<file path="src/rtl/conditional_diff_subtractor_pipe.sv">
// conditional_diff_subtractor_pipe: two-stage x - y - bin with the low nibble resolved first and the high nibble chosen from two precomputed candidates.
module conditional_diff_subtractor_pipe (
    input  logic       clk,
    input  logic       rst,
    input  logic       in_valid,
    output logic       in_ready,
    input  logic [7:0] x,
    input  logic [7:0] y,
    input  logic       bin,
    output logic       out_valid,
    input  logic       out_ready,
    output logic [7:0] diff,
    output logic       bout,
    output logic       ovf
);
    function automatic logic [4:0] add4(input logic [3:0] a, input logic [3:0] b, input logic cin);
        logic       c;
        logic [3:0] s;
        c = cin;
        s = '0;
        for (int i = 0; i < 4; i++) begin
            s[i] = a[i] ^ b[i] ^ c;
            c = (a[i] & b[i]) | (c & (a[i] ^ b[i]));
        end
        return {c, s};
    endfunction

    logic [4:0] lo, hi0, hi1;
    logic       s1_valid, s2_adv, accept;
    logic [3:0] d_lo, d_hi0, d_hi1, d_hi;
    logic       b4, bo0, bo1, x7, y7, b_sel;

    // Subtraction as x + ~y with carry-in ~bin; every borrow is the inverted carry.
    assign lo  = add4(x[3:0], ~y[3:0], ~bin);
    assign hi0 = add4(x[7:4], ~y[7:4], 1'b1);
    assign hi1 = add4(x[7:4], ~y[7:4], 1'b0);

    assign s2_adv   = !out_valid || out_ready;
    assign in_ready = !rst && (!s1_valid || s2_adv);
    assign accept   = in_valid && in_ready;
    assign d_hi     = b4 ? d_hi1 : d_hi0;
    assign b_sel    = b4 ? bo1 : bo0;

    always_ff @(posedge clk or posedge rst) begin
        if (rst) begin
            s1_valid  <= 1'b0;
            d_lo      <= '0;
            d_hi0     <= '0;
            d_hi1     <= '0;
            b4        <= 1'b0;
            bo0       <= 1'b0;
            bo1       <= 1'b0;
            x7        <= 1'b0;
            y7        <= 1'b0;
            out_valid <= 1'b0;
            diff      <= '0;
            bout      <= 1'b0;
            ovf       <= 1'b0;
        end else begin
            s1_valid <= accept || (s1_valid && !s2_adv);
            if (accept) begin
                d_lo  <= lo[3:0];
                b4    <= ~lo[4];
                d_hi0 <= hi0[3:0];
                bo0   <= ~hi0[4];
                d_hi1 <= hi1[3:0];
                bo1   <= ~hi1[4];
                x7    <= x[7];
                y7    <= y[7];
            end
            if (s2_adv)
                out_valid <= s1_valid;
            if (s2_adv && s1_valid) begin
                diff <= {d_hi, d_lo};
                bout <= b_sel;
                ovf  <= (x7 != y7) && (d_hi[3] != x7);
            end
        end
    end
endmodule

</file>
<file path="config.mk">
export PLATFORM = ihp-sg13g2
export DESIGN_NAME = conditional_diff_subtractor_pipe
export DESIGN_NICKNAME = d
export VERILOG_FILES = /design/src/rtl/conditional_diff_subtractor_pipe.sv
export SDC_FILE = /design/constraint.sdc
export NUM_CORES = 1
export LEC_CHECK = 0
export ABC_AREA = 1
export BUFFER_PORTS_ARGS = -buffer_cell sg13g2_buf_2
export CORE_MARGIN = 22
export CORE_UTILIZATION = 40
export CTS_CLUSTER_SIZE = 8
export DETAILED_ROUTE_END_ITERATION = 8
export PLACE_DENSITY = 0.66
export SLEW_MARGIN = 40
export SYNTH_ARGS = -nofsm -noshare
export SYNTH_HDL_FRONTEND = slang
export SYNTH_SLANG_ARGS = --single-unit
</file>
<file path="constraint.sdc">
create_clock -name clk -period 2.3 [get_ports clk]
set_input_delay 0.23 -clock clk [delete_from_list [all_inputs] [get_ports clk]]
set_output_delay 0.23 -clock clk [all_outputs]
set_load 0.005 [all_outputs]
</file>
Word-level counts from Yosys, hierarchy flattened
Cells that the tools add are included.
- flip-flop bits (word level): 29
- word-level logic and storage cells: 83
- output and inout bits: 12
- multiplexer cells: 2
- reductions and logical operators: 12
- bitwise logic cells: 54
- equality and inequality tests: 2
- operator list (operator ; number):
    1-bit AND ; 18
    1-bit XOR ; 18
    1-bit bitwise OR ; 11
    4-bit inverter ; 2
    1-bit logical AND ; 5
    1-bit inverter ; 5
    1-bit zero test ; 4
    4-bit two-way mux ; 1
    1-bit logical OR ; 3
    1-bit inequality test ; 2
    1-bit two-way mux ; 1

Logic depth before layout (Yosys ltp)
Gate-level depths: netlist (run 1).
- depth after elaboration: 11
- gate-level depth with buffers: 10
- gate-level depth less buffers: 10

Least setup slack after synthesis (run 1)
No wires, ideal clock.
- kind: in2reg
- start point: input y[5]
- end point: register d_hi0[3]
- required time: 2.174 ns
- buffers on the path: 0
- arrival time: 0.774 ns
- stages on the path: 8
- path slack: 1.400 ns
- library setup time: 0.126 ns
- cells stage by stage: xnor2_1 > nand2_1 > nand2b_2 > nand2_2 > nand2_2 > nor2_1 > nand3b_1 > o21ai_1
- longest elaborated chain between the ends: 7
- elaborated cells on any way between the ends: 8
- those cells by class: 8 x bitwise
- RTL lines (item ; line ; source):
    from (decl) ; 8 ; input logic [7:0] y,
    4-bit inverter (*) ; 35 ; assign hi0 = add4(x[7:4], ~y[7:4], 1'b1);
    1-bit XOR ; 23 ; c = (a[i] & b[i]) | (c & (a[i] ^ b[i]));
    1-bit AND ; 23 ;
    1-bit bitwise OR (*) ; 23 ;
    1-bit AND (*) ; 23 ;
    1-bit bitwise OR (*) ; 23 ;
    1-bit XOR (*) ; 22 ; s[i] = a[i] ^ b[i] ^ c;
    to (signal assigned) ; 64 ; d_hi0 <= hi0[3:0];
    to (decl) ; 30 ; logic [3:0] d_lo, d_hi0, d_hi1, d_hi;
Mark *: on every way between the ends. The rest lies on a longest branch, timed or not.
A chain may end at the register's enable or synchronous reset.

Worst setup path in the final report (run 1)
- start point: register out_valid
- end point: register d_hi0[0]
- longest elaborated chain between the ends: 5
- RTL lines (item ; line ; source):
    from (decl) ; 10 ; output logic out_valid,
    from (signal assigned) ; 72 ; out_valid <= s1_valid;
    1-bit zero test ; 38 ; assign s2_adv = !out_valid || out_ready;
    1-bit logical OR ; 38 ;
    1-bit logical OR ; 39 ; assign in_ready = !rst && (!s1_valid || s2_adv);
    1-bit logical AND ; 39 ;
    1-bit logical AND ; 40 ; assign accept = in_valid && in_ready;
Every way passes these cells.

==> results.sh, run 1 <==
export IMPL_grt_start_max_net_pins=9
export IMPL_layout_cells_non_filler=212
export IMPL_rows=21
export IMPL_nWellTaps=0
export IMPL_setup_viol_count_final=0
export IMPL_die_area_sq_um=15900
export IMPL_hold_viol_final=0
export IMPL_clk_pin_slew_ps=40
export IMPL_grt_overflow=0
export IMPL_area_delta_synth_final_pct=16.5
export IMPL_finalSetupTns_ps=0
export IMPL_drv_fanout=0
export IMPL_cts_setup_buffers=0
export IMPL_max_slew_worst_pin_slew_ps=232
export IMPL_path_class="reg -> reg"
export IMPL_vdd_drop_max_mv=1.75
export IMPL_reg2reg_slack_ps=1200
export IMPL_cap_violations=0
export IMPL_rsz0062_at_grt="no"
export IMPL_antenna_cells=0
export IMPL_clk_path_buf_depth=2
export IMPL_post_drt_wl_per_cell_microns=19.5
export IMPL_port_buffers=32
export IMPL_hpwl_microns=3320
export IMPL_clock_sinks=29
export IMPL_startpoint="out_valid$_DFFE_PP0P_"
export IMPL_clk_latency_ps=210
export IMPL_synth_distinct_cells=24
export IMPL_crit_path_end_kind="flip-flop"
export IMPL_grt_usage_pct=3.93
export IMPL_crit_fanout=7
export IMPL_globalplace_congestion=0.493
export IMPL_syn_cell_area_sq_um=2700
export IMPL_crit_end="d_hi0[0]$_DFFE_PP0P_"
export IMPL_die_h_microns=126
export IMPL_finalCriticalPeriod_ps=1100
export IMPL_regArea_sq_um=1420
export IMPL_postCtsHoldBufs=0
export IMPL_antenna_found_initial=0
export IMPL_nets=232
export IMPL_start_util_pct=41.7
export IMPL_p_leak_uw=0.223
export IMPL_r2r_start="out_valid$_DFFE_PP0P_"
export IMPL_synth_nets=184
export IMPL_drt_total_wl_microns=4140
export IMPL_vias_per_cell=5.28
export IMPL_grt_pass1_vias=1210
export IMPL_multi_input_area_sq_um=1090
export IMPL_yosys_warnings=1
export IMPL_pin_count=33
export IMPL_synth_seq_cells=29
export IMPL_coreArea_sq_um=6480
export IMPL_reg2reg_to="d_hi0[0]$_DFFE_PP0P_"
export IMPL_arrival_ps=1200
export IMPL_n_fill_cell=398
export IMPL_dp_cells=200
export IMPL_vias=1120
export IMPL_root_buffer="buf_4"
export IMPL_fin_crit_sh_pct=47.7
export IMPL_htreeDepth=3
export IMPL_cts_resized=0
export IMPL_drtAntennaViolNets=0
export IMPL_drv_slew=0
export IMPL_r2r_cells=8
export IMPL_drtIter0Drc=30
export IMPL_startpoint_type="flip-flop"
export IMPL_dr_pass1_iters=4
export IMPL_cellPowerDensity_nw_per_um2=435
export IMPL_die_x_microns=126
export IMPL_skew_ps=4.90
export IMPL_synth_area_per_cell_sq_um=16.6
export IMPL_outcome="finished clean"
export IMPL_cts_tree="done"
export IMPL_drive_gt1_share_pct=25.5
export IMPL_grt_pass1_wl_microns=6730
export IMPL_syn_instance_count=163
export IMPL_min_path_cells=3
export IMPL_hold_path_class="in -> reg"
export IMPL_fmax_ghz=0.911
export IMPL_place_area_sq_um=3000
export IMPL_cts_made_buffers=9
export IMPL_drc_errors=0
export IMPL_timing_hold_ws_ps=216
export IMPL_yosysSeqAreaShare_pct=52.6
export IMPL_worstPathRequired_ps=2400
export IMPL_slew_headroom_pct=90.7
export IMPL_fin_area_sq_um=3150
-- routing by layer --
metal   wire, microns  global-route usage, %
Metal5              0                      0
Metal3           2020                   6.42
Metal4              9                      0
Metal2           2110                   9.69
-- sequential cells by signal (all words and copies together) (netlist names) --
| signal | count |
|---|---|
| b4 | 1 |
| bo0 | 1 |
| bo1 | 1 |
| bout | 1 |
| d_hi0 | 4 |
| d_hi1 | 4 |
| d_lo | 4 |
| diff | 8 |
| out_valid | 1 |
| ovf | 1 |
| s1_valid | 1 |
| x7 | 1 |
| y7 | 1 |
-- cells in the final DEF, fill, tap and decap left out --
cell | Yosys | routed
a21o_1 | 1 | 1
nand2_1 | 24 | 24
nand2b_2 | 1 | 1
dfrbpq_1 | 29 | 29
a21oi_2 | 1 | 1
nand2b_1 | 6 | 6
xnor2_1 | 10 | 10
nor2_1 | 11 | 11
and3_1 | 1 | 1
nand3b_1 | 2 | 2
buf_1 | 0 | 9
nor3_1 | 1 | 1
nor2_2 | 3 | 3
buf_2 | 2 | 32
o21ai_1 | 18 | 18
nand3_1 | 6 | 6
buf_4 | 1 | 9
inv_1 | 18 | 21
inv_8 | 1 | 1
nand2_2 | 5 | 5
inv_2 | 2 | 2
nor2b_1 | 2 | 2
mux2_1 | 8 | 8
a21oi_1 | 9 | 9
-- Yosys cell counts --
cell | count | area share, %
inv_2 | 2 | 0.54
dfrbpq_1 | 29 | 53
nor2b_1 | 2 | 0.67
and3_1 | 1 | 0.47
inv_8 | 1 | 0.67
inv_1 | 18 | 3.6
nand2_2 | 5 | 2.0
nand2b_2 | 1 | 0.54
buf_2 | 2 | 0.67
nor2_1 | 11 | 3.0
nand3b_1 | 2 | 0.94
a21oi_2 | 1 | 0.54
nor2_2 | 3 | 1.2
xnor2_1 | 10 | 5.4
a21o_1 | 1 | 0.47
buf_8 | 1 | 0.87
o21ai_1 | 18 | 6.0
nand3_1 | 6 | 2.0
nand2_1 | 24 | 6.5
nand2b_1 | 6 | 2.0
buf_4 | 1 | 0.54
mux2_1 | 8 | 5.4
nor3_1 | 1 | 0.34
a21oi_1 | 9 | 3.0
-- logic make-up (layout without fill, tap and decap cells) --
family	after synthesis	in the layout	share of synthesized area, %
AND/OR/NAND/NOR	62	62	19.6
flip-flops	29	29	52.6
multiplexers	8	8	5.38
AO/OA/AOI/OAI	29	29	10.1
buffers and inverters	25	74	6.92
XOR/XNOR	10	10	5.38
-- cell type report --
| cell class | count | share of cell area, % |
|---|---|---|
| inverter | 21 | 4.15 |
| multi-input combinational | 109 | 34.7 |
| clock inverter | 3 | 0.519 |
| timing repair buffer | 41 | 11.3 |
| clock buffer | 9 | 4.15 |
| sequential | 29 | 45.2 |
-- worst min path at each step --
stage                         start                    end
3_3_place_gp   d_hi0[1]$_DFFE_PP0P_   d_hi0[1]$_DFFE_PP0P_
5_1_grt                   out_ready  out_valid$_DFFE_PP0P_
2_1_floorplan  d_hi0[1]$_DFFE_PP0P_   d_hi0[1]$_DFFE_PP0P_
3_5_place_dp   d_hi1[1]$_DFFE_PP0P_   d_hi1[1]$_DFFE_PP0P_
6_report                       y[7]         y7$_DFFE_PP0P_
4_1_cts                        y[7]         y7$_DFFE_PP0P_
-- critical path: stages, from the launching register on --
cell	delay, ps
dfrbpq_1	180
nand2_2	50
nor2_2	40
nor2_2	60
nand2_2	130
buf_1	170
buf_1	150
a21oi_1	110
a21o_1	90
-- metrics by stage --
step / total power [uW] / worst slack [ps] / util (%)
floorplan: 1020 / 1360 / -
global placement: 1120 / 1110 / 46.3
detailed placement: 1120 / 1070 / 46.3
CTS: 1390 / 1190 / 48.6
global route: 1440 / 1080 / 48.6
finish: 1370 / 1200 / 48.6
-- power by group --
part	switching [uW]	internal [uW]
logic	105	122
clock network	116	146
registers	36.5	840
total	258	1110
(Power assumes the default switching activity.)
==> run 2: changes to the inputs <==
==> constraint.sdc (replaced) <==
create_clock -name clk -period 1.1 [get_ports clk]
set_input_delay 0.11 -clock clk [delete_from_list [all_inputs] [get_ports clk]]
set_output_delay 0.11 -clock clk [all_outputs]
set_load 0.005 [all_outputs]
==> results.sh, run 2 (synthesis results as in run 1) <==
export IMPL_outcome="finished clean"
export IMPL_dr_pass1_iters=4
export IMPL_post_route_util_pct=49.6
export IMPL_finalCriticalPeriod_ps=931
export IMPL_crit_fanout=8
export IMPL_path_class="reg -> reg"
export IMPL_drtIter0Drc=43
export IMPL_coreArea_sq_um=6480
export IMPL_drt_total_wl_microns=4130
export IMPL_crit_path_end_kind="flip-flop"
export IMPL_n_fill_cell=389
export IMPL_sw_frac_of_total_pct=18.5
export IMPL_htreeDepth=3
export IMPL_final_cell_mix="buf_2, dfrbpq_1, nand2_1, inv_1, o21ai_1"
export IMPL_nets=236
export IMPL_root_buffer="buf_4"
export IMPL_arrival_ps=1010
export IMPL_setup_viol_count_final=0
export IMPL_drtAntennaViolNets=0
export IMPL_regArea_sq_um=1420
export IMPL_hold_path_startpoint="y[7]"
export IMPL_cts_tree="done"
export IMPL_p_leak_uw=0.220
export IMPL_area_delta_synth_final_pct=19.0
export IMPL_die_area_sq_um=15900
export IMPL_top_register="diff"
export IMPL_finalSetupTns_ps=0
export IMPL_postCtsHoldBufs=0
export IMPL_rsz0062_at_grt="no"
export IMPL_grt_pass1_wl_microns=6510
export IMPL_dp_cells=204
export IMPL_min_to="y7$_DFFE_PP0P_"
export IMPL_cts_resized=0
export IMPL_p_total_uw=2860
export IMPL_comb_power_share_pct=17.1
export IMPL_route_metal4_wl_microns=51
export IMPL_antenna_found_initial=0
export IMPL_r2r_start="out_valid$_DFFE_PP0P_"
export IMPL_switchingPower_uw=530
export IMPL_multi_input_area_sq_um=1090
export IMPL_port_buffers=32
export IMPL_grt_usage_pct=3.82
export IMPL_metal3_length_microns=1830
export IMPL_pin_count=33
export IMPL_min_path_cells=3
export IMPL_die_h_microns=126
export IMPL_reg2reg_slack_ps=170
export IMPL_fin_crit_sh_pct=84.7
export IMPL_globalplace_congestion=0.494
export IMPL_drv_slew=0
export IMPL_skew_ps=2.36
export IMPL_r2r_cells=8
export IMPL_layout_cells_non_filler=216
export IMPL_startpoint_type="flip-flop"
export IMPL_cap_violations=0
export IMPL_clockPowerShare_pct=18.8
export IMPL_vdd_drop_max_mv=3.23
export IMPL_cellPowerDensity_nw_per_um2=891
export IMPL_place_area_sq_um=3070
export IMPL_rows=21
export IMPL_power_frac_seq_pct=64.1
export IMPL_vias=1080
export IMPL_drv_fanout=0
export IMPL_vias_per_cell=5.00
export IMPL_largest_reg_flops=8
export IMPL_fin_area_sq_um=3210
export IMPL_post_drt_wl_per_cell_microns=19.1
export IMPL_grt_pass1_vias=1130
export IMPL_antenna_cells=0
export IMPL_hpwl_microns=3310
export IMPL_hold_path_class="in -> reg"
export IMPL_clock_sinks=29
export IMPL_wl_metal2_microns=2250
export IMPL_clk_latency_ps=210
export IMPL_grt_overflow=0
export IMPL_hold_viol_final=0
export IMPL_grt_start_max_net_pins=9
export IMPL_drive_gt1_share_pct=27.3
export IMPL_fmax_ghz=1.07
export IMPL_nWellTaps=0
export IMPL_clk_pin_slew_ps=30
export IMPL_reg2reg_to="d_hi0[3]$_DFFE_PP0P_"
export IMPL_slew_headroom_pct=91.2
export IMPL_internal_power_uw=2330
export IMPL_start_util_pct=41.7
export IMPL_highest_layer="Metal4"
export IMPL_drc_errors=0
export IMPL_max_slew_worst_pin_slew_ps=222
export IMPL_cts_made_buffers=9
export IMPL_die_x_microns=126
export IMPL_final_common_cell="buf_2"
export IMPL_worstPathRequired_ps=1180
export IMPL_cts_setup_buffers=0
export IMPL_clk_path_buf_depth=2
==> run 2: cell count changes in the layout (fill, tap and decap cells not counted) <==
cell	before	now
buf_8	0	2
buf_2	32	35
buf_1	9	8
==> run 2: power groups by stage <==
stage	Clock, uW	Sequential [uW]	Combinational [uW]
6_report	537	1840	491
5_1_grt	595	1860	555
4_1_cts	554	1840	505
3_5_place_dp	0	1850	501
3_3_place_gp	0	1850	499
2_1_floorplan	0	1830	295
==> run 2: per-layer routing <==
| metal | vias to the layer above | GRT usage (%) |
|---|---|---|
| Metal5 | - | 0 |
| Metal4 | 0 | 0 |
| Metal3 | 10 | 6.28 |
| Metal2 | 418 | 9.39 |
| Metal1 | 652 | - |
==> run 2: layout make-up <==
type | count | area share (%)
repair buffers | 45 | 13.2
multi-input cells | 109 | 34.0
inverters | 21 | 4.07
flip-flops and latches | 29 | 44.2
clock buffers | 9 | 4.07
clock inverters | 3 | 0.508
==> run 2: worst max-delay path by stage <==
stage | start | cells past startpoint | slack, ps | to
floorplan | rst | 1 | 280 | b4$_DFFE_PP0P_
global placement | out_ready | 10 | 180 | d_hi1[3]$_DFFE_PP0P_
detailed placement | out_ready | 10 | 160 | bo0$_DFFE_PP0P_
CTS | out_valid$_DFFE_PP0P_ | 8 | 150 | d_lo[0]$_DFFE_PP0P_
global route | out_valid$_DFFE_PP0P_ | 8 | 70 | d_lo[0]$_DFFE_PP0P_
finish | out_valid$_DFFE_PP0P_ | 8 | 170 | d_hi0[3]$_DFFE_PP0P_
==> run 2: worst max-delay path, stage by stage (launching register included) <==
cell	delay, ps
dfrbpq_1	180
nand2_2	50
nor2_2	40
nor2_2	60
nand2_2	160
inv_8	50
buf_2	120
nand3b_1	100
o21ai_1	50
==> run 2: per-stage QoR <==
stage                     setup slack [ps]  hold WS (ps)
after global placement                 178           280
after detailed placement               157           283
after global routing                  67.9          97.8
after floorplan                        280           224
final                                  169           104
after CTS                              151          98.0
